$ cat src/rtl/apple_iie_timing_pkg.sv
// Shared constants and types for the Apple IIe master timing generator and
// the strobe decode reused by the video-stage model.
package apple_iie_timing_pkg;

    localparam int H_CYCLES_DEF     = 65;
    localparam int LONG_EXTRA_DEF   = 2;
    localparam int V_LINES_NTSC_DEF = 262;
    localparam int V_LINES_PAL_DEF  = 312;

    typedef logic [3:0] tick_t;

    localparam tick_t TICK_NORMAL_LAST = 4'd13;
    localparam tick_t TICK_LONG_LAST   = 4'd15;

    // Strobe window boundaries; the "B" windows that run to the end of the
    // cycle are closed by the cycle's last tick so they stretch in the long cycle.
    localparam tick_t PHI0_FIRST  = 4'd7;
    localparam tick_t Q3_A_FIRST  = 4'd0;
    localparam tick_t Q3_A_LAST   = 4'd3;
    localparam tick_t Q3_B_FIRST  = 4'd7;
    localparam tick_t Q3_B_LAST   = 4'd10;
    localparam tick_t RAS_A_FIRST = 4'd2;
    localparam tick_t RAS_A_LAST  = 4'd6;
    localparam tick_t RAS_B_FIRST = 4'd9;
    localparam tick_t CAS_A_FIRST = 4'd4;
    localparam tick_t CAS_A_LAST  = 4'd6;
    localparam tick_t CAS_B_FIRST = 4'd11;
    localparam tick_t AX_A_FIRST  = 4'd0;
    localparam tick_t AX_A_LAST   = 4'd2;
    localparam tick_t AX_B_FIRST  = 4'd7;
    localparam tick_t AX_B_LAST   = 4'd9;

    typedef struct packed {
        logic phi_0;
        logic q3;
        logic pras_n;
        logic pcas_n;
        logic ax;
    } strobe_t;

    localparam strobe_t STROBE_TICK0 = '{phi_0: 1'b0, q3: 1'b1, pras_n: 1'b1,
                                         pcas_n: 1'b1, ax: 1'b1};

    function automatic logic in_window(input tick_t t, input tick_t first,
                                       input tick_t last);
        return (t >= first) && (t <= last);
    endfunction

endpackage

$ cat src/rtl/apple_iie_timing_decode.sv
// Pure combinational strobe decode: (tick, long_cycle) -> phi0/Q3/RAS/CAS/AX.
module apple_iie_timing_decode
    import apple_iie_timing_pkg::*;
#(
    parameter tick_t LONG_LAST = TICK_LONG_LAST
) (
    input  tick_t   tick_i,
    input  logic    long_cycle_i,
    output strobe_t strobe_o
);

    tick_t last;

    always_comb begin
        strobe_o = STROBE_TICK0;
        last     = long_cycle_i ? LONG_LAST : TICK_NORMAL_LAST;

        strobe_o.phi_0  = in_window(tick_i, PHI0_FIRST, last);
        strobe_o.q3     = in_window(tick_i, Q3_A_FIRST, Q3_A_LAST)
                       || in_window(tick_i, Q3_B_FIRST, Q3_B_LAST);
        strobe_o.pras_n = !(in_window(tick_i, RAS_A_FIRST, RAS_A_LAST)
                       ||   in_window(tick_i, RAS_B_FIRST, last));
        strobe_o.pcas_n = !(in_window(tick_i, CAS_A_FIRST, CAS_A_LAST)
                       ||   in_window(tick_i, CAS_B_FIRST, last));
        strobe_o.ax     = in_window(tick_i, AX_A_FIRST, AX_A_LAST)
                       || in_window(tick_i, AX_B_FIRST, AX_B_LAST);
    end

endmodule

$ cat src/rtl/apple_iie_timing_generator.sv
// Apple IIe master timing generator: 14M tick/line/frame counters with
// registered strobes. Define TIMING_PAL_EN for the 312-line PAL frame.
module apple_iie_timing_generator
    import apple_iie_timing_pkg::*;
#(
    parameter int H_CYCLES     = H_CYCLES_DEF,
    parameter int LONG_EXTRA   = LONG_EXTRA_DEF,
    parameter int V_LINES_NTSC = V_LINES_NTSC_DEF,
    parameter int V_LINES_PAL  = V_LINES_PAL_DEF
) (
    input  logic       clk_14m,
    input  logic       reset,
    output logic       clk_phi_0,
    output logic       clk_phi_1,
    output logic       clk_q3,
    output logic       clk_7m,
    output logic       clk_color_ref,
    output logic       pras_n,
    output logic       pcas_n,
    output logic       ax,
    output logic       phi0_fall,
    output logic [6:0] h_count,
    output logic [8:0] v_count,
    output logic       line_start,
    output logic       frame_start
);

`ifdef TIMING_PAL_EN
    localparam bit PAL_BUILD = 1'b1;
`else
    localparam bit PAL_BUILD = 1'b0;
`endif
    localparam int         V_LINES   = PAL_BUILD ? V_LINES_PAL : V_LINES_NTSC;
    localparam logic [6:0] H_LAST    = 7'(H_CYCLES - 1);
    localparam logic [8:0] V_LAST    = 9'(V_LINES - 1);
    localparam tick_t      LONG_LAST = 4'(int'(TICK_NORMAL_LAST) + LONG_EXTRA);

    tick_t      tick_q, tick_d;
    logic [6:0] h_q, h_d;
    logic [8:0] v_q, v_d;
    logic [1:0] div_q;
    logic       long_cur, long_d;
    strobe_t    strobe_d, strobe_q;
    logic       phi1_q, fall_q, line_q, frame_q;

    assign long_cur = (h_q == H_LAST);

    always_comb begin
        tick_d = tick_q + 4'd1;
        h_d    = h_q;
        v_d    = v_q;
        if (tick_q == (long_cur ? LONG_LAST : TICK_NORMAL_LAST)) begin
            tick_d = '0;
            if (long_cur) begin
                h_d = '0;
                v_d = (v_q == V_LAST) ? 9'd0 : v_q + 9'd1;
            end else begin
                h_d = h_q + 7'd1;
            end
        end
    end

    assign long_d = (h_d == H_LAST);

    // Decode the upcoming tick so the registered strobes line up with it.
    apple_iie_timing_decode #(
        .LONG_LAST(LONG_LAST)
    ) u_decode (
        .tick_i      (tick_d),
        .long_cycle_i(long_d),
        .strobe_o    (strobe_d)
    );

    always_ff @(posedge clk_14m) begin
        if (reset) begin
            tick_q   <= '0;
            h_q      <= '0;
            v_q      <= '0;
            div_q    <= '0;
            strobe_q <= STROBE_TICK0;
            phi1_q   <= 1'b1;
            fall_q   <= 1'b1;
            line_q   <= 1'b1;
            frame_q  <= 1'b1;
        end else begin
            tick_q   <= tick_d;
            h_q      <= h_d;
            v_q      <= v_d;
            // Free-running: the 912-tick line is a multiple of 4, so the
            // colour phase stays line-locked without any resync.
            div_q    <= div_q + 2'd1;
            strobe_q <= strobe_d;
            phi1_q   <= ~strobe_d.phi_0;
            fall_q   <= (tick_d == 4'd0);
            line_q   <= (tick_d == 4'd0) && (h_d == 7'd0);
            frame_q  <= (tick_d == 4'd0) && (h_d == 7'd0) && (v_d == 9'd0);
        end
    end

    assign clk_phi_0     = strobe_q.phi_0;
    assign clk_phi_1     = phi1_q;
    assign clk_q3        = strobe_q.q3;
    assign pras_n        = strobe_q.pras_n;
    assign pcas_n        = strobe_q.pcas_n;
    assign ax            = strobe_q.ax;
    assign clk_7m        = div_q[0];
    assign clk_color_ref = div_q[1];
    assign phi0_fall     = fall_q;
    assign line_start    = line_q;
    assign frame_start   = frame_q;
    assign h_count       = h_q;
    assign v_count       = v_q;

endmodule

$ cat config.mk
export PLATFORM = ihp-sg13g2
export DESIGN_NAME = apple_iie_timing_generator
export DESIGN_NICKNAME = d
export VERILOG_FILES = /design/src/rtl/apple_iie_timing_pkg.sv /design/src/rtl/apple_iie_timing_decode.sv /design/src/rtl/apple_iie_timing_generator.sv
export SDC_FILE = /design/constraint.sdc
export NUM_CORES = 1
export LEC_CHECK = 0
export BUFFER_PORTS_ARGS = -buffer_cell sg13g2_buf_4
export CORE_MARGIN = 20
export CORE_UTILIZATION = 45
export DETAILED_ROUTE_END_ITERATION = 8
export PLACE_DENSITY = 0.73
export SLEW_MARGIN = 20
export SYNTH_ARGS = -nofsm -noshare
export SYNTH_HDL_FRONTEND = slang
export SYNTH_SLANG_ARGS = --single-unit
$ cat constraint.sdc
create_clock -name clk_14m -period 2.1 [get_ports clk_14m]
set_clock_uncertainty 0.15 [all_clocks]
set_input_delay 0.42 -clock clk_14m [delete_from_list [all_inputs] [get_ports clk_14m]]
set_output_delay 0.42 -clock clk_14m [all_outputs]
set_load 0.1 [all_outputs]
==> results.tsv, run 1 <==
stage	metric	value	unit
worst_setup_path	cell family with most CP delay	simple AND/OR/NAND/NOR gates	
drt	final WL	5210	um
timing	Post-Route Setup TNS	0	ns
die	width of the die	123	um
global_routing	remaining global-route overflow	0	
clocking	CTS max path bufs	2	
worst_setup_path	crit end category	flop	
die	Die Footprint	15200	um^2
timing	max-fanout violation count	0	
worst_setup_path	WP buf/inv	1	
clocking	Post-CTS Setup Bufs	0	
drt	Residual DRC	0	
power	Max IR drop VDD	4.93	mV
worst_setup_path	reg2reg start	tick_q[1]	
global_routing	first-pass GRT wire length	8710	um
placement	Final HPWL DP	4140	um
die	IO Pins	29	
yosys	Synth cell types	29	
global_routing	initial antenna violation count	0	
worst_setup_path	critical path's slowest cell	nor4_2	
yosys	post-synthesis average cell area	15.9	um^2
worst_setup_path	Critical Path RT	2.06	ns
global_routing	largest net degree at the start of global routing	9	
power	Leak	186	nW
power	overall power	1.19	mW
timing	Final Max Slew Viols	0	
drt	post-route ant nets	0	
yosys	Mapped Cells	196	
timing	Rel. slew slack	0.864	
placement	DP Cell Count	256	
yosys	Synth warnings	1	
worst_setup_path	Critical Path AT	1.52	ns
outcome	status	finished clean	
drt	via count	1458	
timing	Slew @ Worst Pin	0.340	ns
worst_setup_path	Critical Path Fanout Max	7	
clocking	Sink Count	31	
clocking	CTS H-tree depth	3	
placement	dpl ws	0.552	ns
hold_path	Hold Path Cell Cnt	1	
timing	Final Cycle Share	0.746	
finish	diode count	0	
finish	fill count	363	
clocking	# hold bufs at CTS	0	
yosys	Synth Register Bits	31	
die	Die Y	123	um
job	MaxCap Viol Count	0	
drt	total iterations of the first detailed-routing run	4	
placement	gpl congestion	0.495	
hold_path	min-delay src	div_q[0]	
clocking	CTS tree	done	
drt	initial DRC count	108	
die	Well Taps	0	
worst_setup_path	Crit Path Class	reg2reg	
finish	Non-Filler Instances	266	
clocking	Num CTS Buffers	9	
drt	DR WL/cell	19.6	um
die	row count	21	
timing	Setup-failing EPs final	0	
power	Power Dens Cells	308	nW/um^2
timing	minimum clock period	1.57	ns
clocking	worst skew pair latency	0.22	ns
die	core area	6550	um^2
global_routing	vias in the first global route	1494	
worst_setup_path	Worst path max stage delay	0.32	ns
timing	Hold Fails Final Rpt	0	
clocking	# resized after CTS	0	
placement	I/O Buffers	28	
global_routing	gr usage total	0.0509	
worst_setup_path	R2R setup slack	0.53	ns
finish	share of layout cells above drive strength 1	0.143	
die	Initial Util	0.474	
yosys	Seq/Total Area, Yosys	0.489	
worst_setup_path	reg-to-reg endpoint	frame_start	
hold_path	hold endpoint	div_q[0]	
timing	RSZ-0062 raised after global routing	no	
hold_path	worst hold path type	reg2reg	
clocking	Reg clk slew, reported paths	0.04	ns
worst_setup_path	CP cell instances	nand4_1 -> nor4_2 -> buf_1 -> nand3_1 -> a21o_1 -> nand3b_1 -> o21ai_1	
timing	max frequency	639	MHz
worst_setup_path	R2R cell count	7	
finish	Nets	269	
timing	Setup WS post-layout	0.534	ns
finish	Area growth, synth to finish	24.4	%
worst_setup_path	CP startpoint kind	flop	
clocking	Root Driver	buf_4	
drt	vias per std cell	5.48	
yosys	synthesized area	3110	um^2
-- cell type report --
type,instances,area [um^2],area share
flip-flops and latches,31,1520,0.393
clock inverters,1,5.44,0.00141
repair buffers,39,486,0.126
tie cells,31,225,0.0582
clock buffers,9,131,0.0338
multi-input cells,144,1440,0.373
inverters,11,59.9,0.0155
-- state kept, by name (all words and copies together), names as in the netlist --
signal       cells
v_count          9
h_count          7
tick_q           4
div_q            2
ax               1
clk_phi_0        1
clk_phi_1        1
clk_q3           1
frame_start      1
line_start       1
pcas_n           1
phi0_fall        1
pras_n           1
-- cell families (layout without fill, tap and decap cells) --
group                  count (synthesis)  after routing  synth area share
AO/OA/AOI/OAI                         33             33             0.107
multiplexers                           1              1           0.00584
XOR/XNOR                              13             13            0.0607
flip-flops                            31             31             0.489
buffers and inverters                 20             60            0.0455
other                                  1             31           0.00234
AND/OR/NAND/NOR                       97             97             0.290
-- synthesized netlist by cell type --
master | count | area share
a22oi_1 | 4 | 0.014
nand3_1 | 11 | 0.032
xor2_1 | 3 | 0.014
buf_1 | 8 | 0.019
nand3b_1 | 7 | 0.029
and2_1 | 4 | 0.012
a221oi_1 | 2 | 0.0093
a21oi_1 | 9 | 0.026
a21o_1 | 4 | 0.016
nand2_1 | 12 | 0.028
buf_8 | 1 | 0.0076
nand2b_1 | 5 | 0.015
dfrbpq_1 | 31 | 0.49
nor3_1 | 7 | 0.020
nor2_1 | 28 | 0.065
and3_1 | 2 | 0.0082
nand4_1 | 4 | 0.014
nor2b_1 | 3 | 0.0088
tiehi | 1 | 0.0023
xnor2_1 | 10 | 0.047
mux2_1 | 1 | 0.0058
nor4_1 | 2 | 0.0070
and4_1 | 3 | 0.014
or4_1 | 2 | 0.0093
inv_1 | 11 | 0.019
or2_1 | 3 | 0.0088
o21ai_1 | 14 | 0.041
nor4_2 | 1 | 0.0070
or3_1 | 3 | 0.012
-- worst max-delay path by stage --
stage	from	endpoint	slack, ns	cells after the start
detailed placement	tick_q[1]	frame_start	0.55	7
floorplan	h_count[6]	frame_start	0.35	7
finish	tick_q[1]	frame_start	0.53	7
global route	tick_q[1]	frame_start	0.44	7
CTS	h_count[4]	frame_start	0.54	7
global placement	h_count[0]	frame_start	0.58	7
-- metal layers --
metal	up-vias	wire [um]	GRT usage
Metal3	14	2340	0.0778
Metal4	0	83	0
Metal2	636	2780	0.133
Metal5	-	0	0
Metal1	808	-	-
-- stage by stage --
step	hold slack, ns	util	area (um^2)
finish	0.146	0.590	3870
global route	0.160	0.590	3870
CTS	0.148	0.590	3870
detailed placement	0.137	0.569	3730
global placement	0.127	0.569	3730
floorplan	0.231	-	3330
-- where the power goes --
| part | total, mW | internal, mW | switching, mW |
|---|---|---|---|
| logic | 0.0908 | 0.0255 | 0.0653 |
| clock network | 0.291 | 0.158 | 0.134 |
| registers | 0.808 | 0.802 | 0.00602 |
| total | 1.19 | 0.985 | 0.205 |
-- cells in the final DEF (no fill, tap or decap), drive strengths merged, types with 9 or more instances in the layout --
cell,count
xnor2,10
nand2,12
nor2,28
inv,12
o21ai,14
dfrbpq,31
nand3,11
a21oi,9
buf,48
tiehi,31
No activity file was read; power rests on OpenSTA's default activity.
==> inputs of run 2 (changes only) <==
- PLACE_DENSITY: 0.73 -> 0.75
- clock period: 2.1 -> 1.3 ns (I/O delays scaled with it)
==> run 2 against run 1 <==
Routed wire length increased by 22%. Non-clock buffer count up 62. Clock power rose by 83%. Cell count rose by 25%. Sequential power is 62% higher. Largest cell class unchanged. Worst hold slack got worse by 0.11 ns. Total power grew 68%. Fmax rose by 13%. The flow now finishes with violations (setup timing). Via count rose by 20%.
==> results.tsv, run 2 (synthesis gave the netlist of run 1 again) <==
stage	metric	value	unit
clocking	worst skew pair latency	0.23	ns
worst_setup_path	CP startpoint kind	flop	
power	Pint	1.64	mW
die	Initial Util	0.474	
power	Leak	153	nW
global_routing	largest net degree at the start of global routing	9	
clocking	CTS H-tree depth	3	
global_routing	remaining global-route overflow	0	
timing	Setup-failing EPs final	12	
timing	worst hold margin	0.0352	ns
global_routing	gr usage total	0.0602	
timing	RSZ-0062 raised after global routing	yes	
drt	total iterations of the first detailed-routing run	4	
clocking	CTS max path bufs	2	
die	Die Y	123	um
clocking	CTS tree	done	
worst_setup_path	reg2reg start	tick_q[3]	
timing	max frequency	719	MHz
worst_setup_path	Critical Path Fanout Max	7	
die	row count	21	
placement	Final HPWL DP	4920	um
power	Sw Pwr	0.354	mW
hold_path	min-delay src	reset	
clocking	Sink Count	31	
global_routing	vias in the first global route	1736	
finish	Area growth, synth to finish	45.7	%
finish	Largest register FFs	9	
placement	I/O Buffers	28	
power	Reg power frac	0.653	
drt	initial DRC count	71	
finish	Multi-input gate area	1510	um^2
power	Power Dens Cells	441	nW/um^2
worst_setup_path	Crit Path Class	reg2reg	
finish	share of layout cells above drive strength 1	0.249	
timing	Setup WS post-layout	-0.0903	ns
worst_setup_path	CP Launch Point	tick_q[3]	
clocking	Num CTS Buffers	9	
clocking	# hold bufs at CTS	0	
power	Clock power frac	0.267	
worst_setup_path	critical path's slowest cell	dfrbpq_1	
finish	most common cell after layout, fill and taps aside	buf_1	
power	Max IR drop VDD	3.88	mV
power	Sw Share	0.177	
timing	Slew @ Worst Pin	0.251	ns
die	Well Taps	0	
finish	fill count	334	
timing	minimum clock period	1.39	ns
global_routing	first-pass GRT wire length	10200	um
finish	most frequent cells in the layout	buf_1 (63), buf_4 (40), tiehi (31)	
worst_setup_path	crit end category	flop	
drt	post-route ant nets	0	
timing	max-fanout violation count	0	
worst_setup_path	CP cell instances	nand4_1 -> buf_2 -> nor4_2 -> buf_4 -> buf_2 -> o21ai_1 -> o21ai_1 -> nand3_1 -> o21ai_1	
worst_setup_path	CP most frequent cell	o21ai_1	
drt	DR WL/cell	19.1	um
job	MaxCap Viol Count	0	
finish	sequential cell area	1550	um^2
timing	Rel. slew slack	0.900	
worst_setup_path	Critical Path RT	1.25	ns
die	Die Footprint	15200	um^2
finish	Nets	331	
die	width of the die	123	um
outcome	status	finished with violations	
drt	via count	1755	
clocking	Root Driver	buf_4	
worst_setup_path	Worst path max stage delay	0.19	ns
die	IO Pins	29	
finish	diode count	0	
drt	vias per std cell	5.27	
worst_setup_path	Critical Path AT	1.34	ns
outcome	failing checks	setup timing	
die	core area	6550	um^2
timing	Final Max Slew Viols	0	
timing	Hold Fails Final Rpt	0	
placement	dpl ws	-0.115	ns
timing	Final Cycle Share	1.07	
power	combinational power share	0.080	
global_routing	initial antenna violation count	0	
clocking	Reg clk slew, reported paths	0.04	ns
hold_path	worst hold path type	in2reg	
placement	gpl congestion	0.500	
drt	final WL	6370	um
drt	Residual DRC	0	
==> run 2: cell count changes in the layout (fill, tap and decap cells not counted), sizes merged <==
cell,before,now
buf,48,115
==> run 2: routing by layer <==
layer / vias to the layer above / wire length [um] / track usage
Metal2: 757 / 3350 / 0.156
Metal4: 0 / 293 / 0
Metal1: 939 / - / -
Metal3: 59 / 2730 / 0.0928
Metal5: - / 0 / 0
==> run 2: final timing paths <==
check | to | slack [ns] | depth (start not counted)
hold / removal | v_count[3] | 0.04 | 2
setup reg to reg | frame_start | -0.09 | 9
setup / recovery | frame_start | -0.09 | 9
hold reg to reg | div_q[0] | 0.14 | 1
==> run 2: metrics by stage <==
stage | power (mW) | TNS (ns) | area [um^2] | utilization | cells
after floorplan | 1.43 | -1.19 | 3410 | - | 226
after global placement | 1.47 | -0.208 | 4200 | 0.640 | 309
after detailed placement | 1.47 | -0.770 | 4200 | 0.640 | 309
after CTS | 2.01 | -0.311 | 4440 | 0.677 | 329
after global routing | 2.07 | -1.53 | 4530 | 0.691 | 333
final | 2.00 | -0.678 | 4530 | 0.691 | 333
==> run 2: area by class of cell <==
cell class,count,area share
clock inverters,1,0.00120
multi-input cells,144,0.333
clock buffers,14,0.0369
tie cells,31,0.0497
flip-flops and latches,31,0.342
inverters,11,0.0136
repair buffers,101,0.223
==> run 2: critical path, delay by kind of cell (launching register included) <==
family | cells | cell delay (ns)
flip-flops | 1 | 0.19
buffers and inverters | 3 | 0.34
AO/OA/AOI/OAI | 3 | 0.22
AND/OR/NAND/NOR | 3 | 0.36
==> run 2: timing repair <==
action | CTS | global route
endpoints found under the setup margin | 12 | 16
setup buffers | 5 | 6
gates cloned | 0 | 0
resized for setup | 8 | 11
pin swaps | 6 | 8
==> run 2: power groups by stage <==
| stage | combinational (mW) | sequential [mW] | clock, mW |
|---|---|---|---|
| final | 0.160 | 1.31 | 0.533 |
| after global routing | 0.171 | 1.30 | 0.590 |
| after CTS | 0.157 | 1.31 | 0.546 |
| after detailed placement | 0.156 | 1.32 | 0 |
| after global placement | 0.155 | 1.32 | 0 |
| after floorplan | 0.0503 | 1.38 | 0 |
==> inputs of run 3 (changes only) <==
--- a/constraint.sdc
+++ b/constraint.sdc
@@ -3,3 +3,3 @@
 set_input_delay 0.26 -clock clk_14m [delete_from_list [all_inputs] [get_ports clk_14m]]
 set_output_delay 0.26 -clock clk_14m [all_outputs]
-set_load 0.1 [all_outputs]
+set_load 0.005 [all_outputs]
==> run 3 against run 2 <==
The run still ends with setup timing unresolved. Total power is 6.8% lower. Critical path type unchanged. Sequential power about the same. Critical path depth shrank 2. Register-to-register slack worse by 0.03 ns. Design area decreased by 0.28%. Via count rose by 0.68%. Worst hold slack better by 0.0041 ns. Utilization fell by 0.19 points. Die area stayed put. Largest cell class unchanged. Sequential share of layout area decreased by 0.51 points.
==> results.tsv, run 3 (synthesis gave the netlist of run 1 again) <==
stage	metric	value	unit
drt	initial DRC count	89	
timing	Hold Fails Final Rpt	0	
placement	I/O Buffers	28	
die	Die Footprint	15200	um^2
finish	most common cell after layout, fill and taps aside	buf_1	
worst_setup_path	R2R setup slack	-0.12	ns
timing	worst hold margin	0.0394	ns
finish	diode count	0	
clocking	CTS H-tree depth	3	
worst_setup_path	Critical Path RT	1.24	ns
die	Initial Util	0.474	
worst_setup_path	CP cell instances	buf_1 -> nor2b_2 -> and4_1 -> a22oi_1 -> a221oi_1 -> nand3b_1 -> o21ai_1	
clocking	Sink Count	31	
global_routing	vias in the first global route	1668	
power	Max IR drop VDD	3.83	mV
die	Well Taps	0	
die	IO Pins	29	
hold_path	worst hold path type	in2reg	
worst_setup_path	critical path's slowest cell	and4_1	
worst_setup_path	Worst path max stage delay	0.21	ns
timing	Final Cycle Share	1.09	
drt	post-route ant nets	0	
drt	via count	1767	
power	Sw Pwr	0.265	mW
timing	Final Max Slew Viols	0	
timing	minimum clock period	1.42	ns
finish	Nets	337	
clocking	# hold bufs at CTS	0	
drt	final WL	6140	um
global_routing	gr usage total	0.0554	
drt	vias per std cell	5.29	
finish	share of layout cells above drive strength 1	0.222	
outcome	failing checks	setup timing	
power	combinational power share	0.052	
clocking	CTS max path bufs	2	
placement	Final HPWL DP	4520	um
worst_setup_path	Critical Path Fanout Max	4	
clocking	worst skew pair latency	0.22	ns
job	MaxCap Viol Count	0	
outcome	status	finished with violations	
power	Sw Share	0.142	
drt	DR WL/cell	18.4	um
die	Die Y	123	um
drt	total iterations of the first detailed-routing run	4	
worst_setup_path	Crit Path Class	reg2reg	
placement	dpl ws	-0.0957	ns
timing	Slew @ Worst Pin	0.219	ns
global_routing	remaining global-route overflow	0	
timing	max-fanout violation count	0	
timing	Setup WS post-layout	-0.121	ns
power	Clock power frac	0.248	
global_routing	first-pass GRT wire length	9530	um
power	Reg power frac	0.700	
power	Pint	1.60	mW
finish	Largest register FFs	9	
timing	Setup-failing EPs final	11	
finish	most frequent cells in the layout	buf_1 (58), buf_4 (39), tiehi (31)	
clocking	Root Driver	buf_4	
power	Power Dens Cells	413	nW/um^2
timing	max frequency	704	MHz
finish	Area growth, synth to finish	45.2	%
timing	Rel. slew slack	0.913	
drt	Residual DRC	0	
die	width of the die	123	um
clocking	Num CTS Buffers	9	
global_routing	largest net degree at the start of global routing	9	
timing	RSZ-0062 raised after global routing	yes	
clocking	Reg clk slew, reported paths	0.04	ns
placement	gpl congestion	0.504	
die	core area	6550	um^2
power	Leak	155	nW
global_routing	initial antenna violation count	0	
die	row count	21	
worst_setup_path	Critical Path AT	1.36	ns
worst_setup_path	crit end category	flop	
worst_setup_path	CP startpoint kind	flop	
clocking	CTS tree	done	
-- run 3: cell count changes in the layout (fill, tap and decap cells not counted), sizes merged --
cell,change
buf,+1
-- run 3: layer usage --
layer   vias to the layer above  routed length (um)  GRT usage
Metal1                      948                   -          -
Metal2                      772                3230      0.139
Metal3                       47                2620     0.0874
Metal4                        0                 284    0.00185
Metal5                        -                   0          0
-- run 3: metrics by stage --
| stage | instance area [um^2] | setup TNS [ns] | cells | utilization | total power, mW |
|---|---|---|---|---|---|
| 3_5_place_dp | 4130 | -0.422 | 306 | 0.630 | 1.41 |
| 2_1_floorplan | 3350 | -0.138 | 226 | - | 1.37 |
| 5_1_grt | 4510 | -1.58 | 334 | 0.689 | 1.93 |
| 6_report | 4510 | -0.640 | 334 | 0.689 | 1.86 |
| 3_3_place_gp | 4130 | -0.315 | 306 | 0.630 | 1.41 |
| 4_1_cts | 4400 | -0.301 | 326 | 0.671 | 1.88 |
-- run 3: power groups by stage --
stage	registers [mW]	clock network, mW	logic [mW]
2_1_floorplan	1.32	0	0.0502
3_3_place_gp	1.32	0	0.0905
3_5_place_dp	1.32	0	0.0918
5_1_grt	1.30	0.516	0.109
6_report	1.30	0.462	0.0972
4_1_cts	1.30	0.479	0.0943
-- run 3: final cells by class --
class                   count  area (um^2)
clock buffers               9          131
flip-flops and latches     31         1520
clock inverters             1         5.44
multi-input cells         144         1510
inverters                  11         59.9
fillers                   327         2040
tie cells                  31          225
repair buffers            107         1060
-- run 3: worst max-delay path, delay by kind of cell (launching register included) --
family / cells / cell delay, ns
AO/OA/AOI/OAI: 3 / 0.38
buffers and inverters: 1 / 0.08
flip-flops: 1 / 0.19
AND/OR/NAND/NOR: 3 / 0.48
-- run 3: timing repair --
| action | CTS | global route |
|---|---|---|
| gates cloned | 0 | 0 |
| hold endpoints to repair | 0 | 0 |
| resized for setup | 14 | 13 |
| setup endpoints to repair | 10 | 19 |
| pin swaps | 8 | 11 |
| setup buffers | 10 | 11 |
-- run 3: path summary, 6_finish.rpt --
| kind | endpoint | cells after the start | from |
|---|---|---|---|
| setup / recovery | frame_start | 7 | tick_q[0] |
| hold reg to reg | div_q[0] | 1 | div_q[0] |
| hold / removal | v_count[0] | 2 | reset |
| setup reg to reg | frame_start | 7 | tick_q[0] |
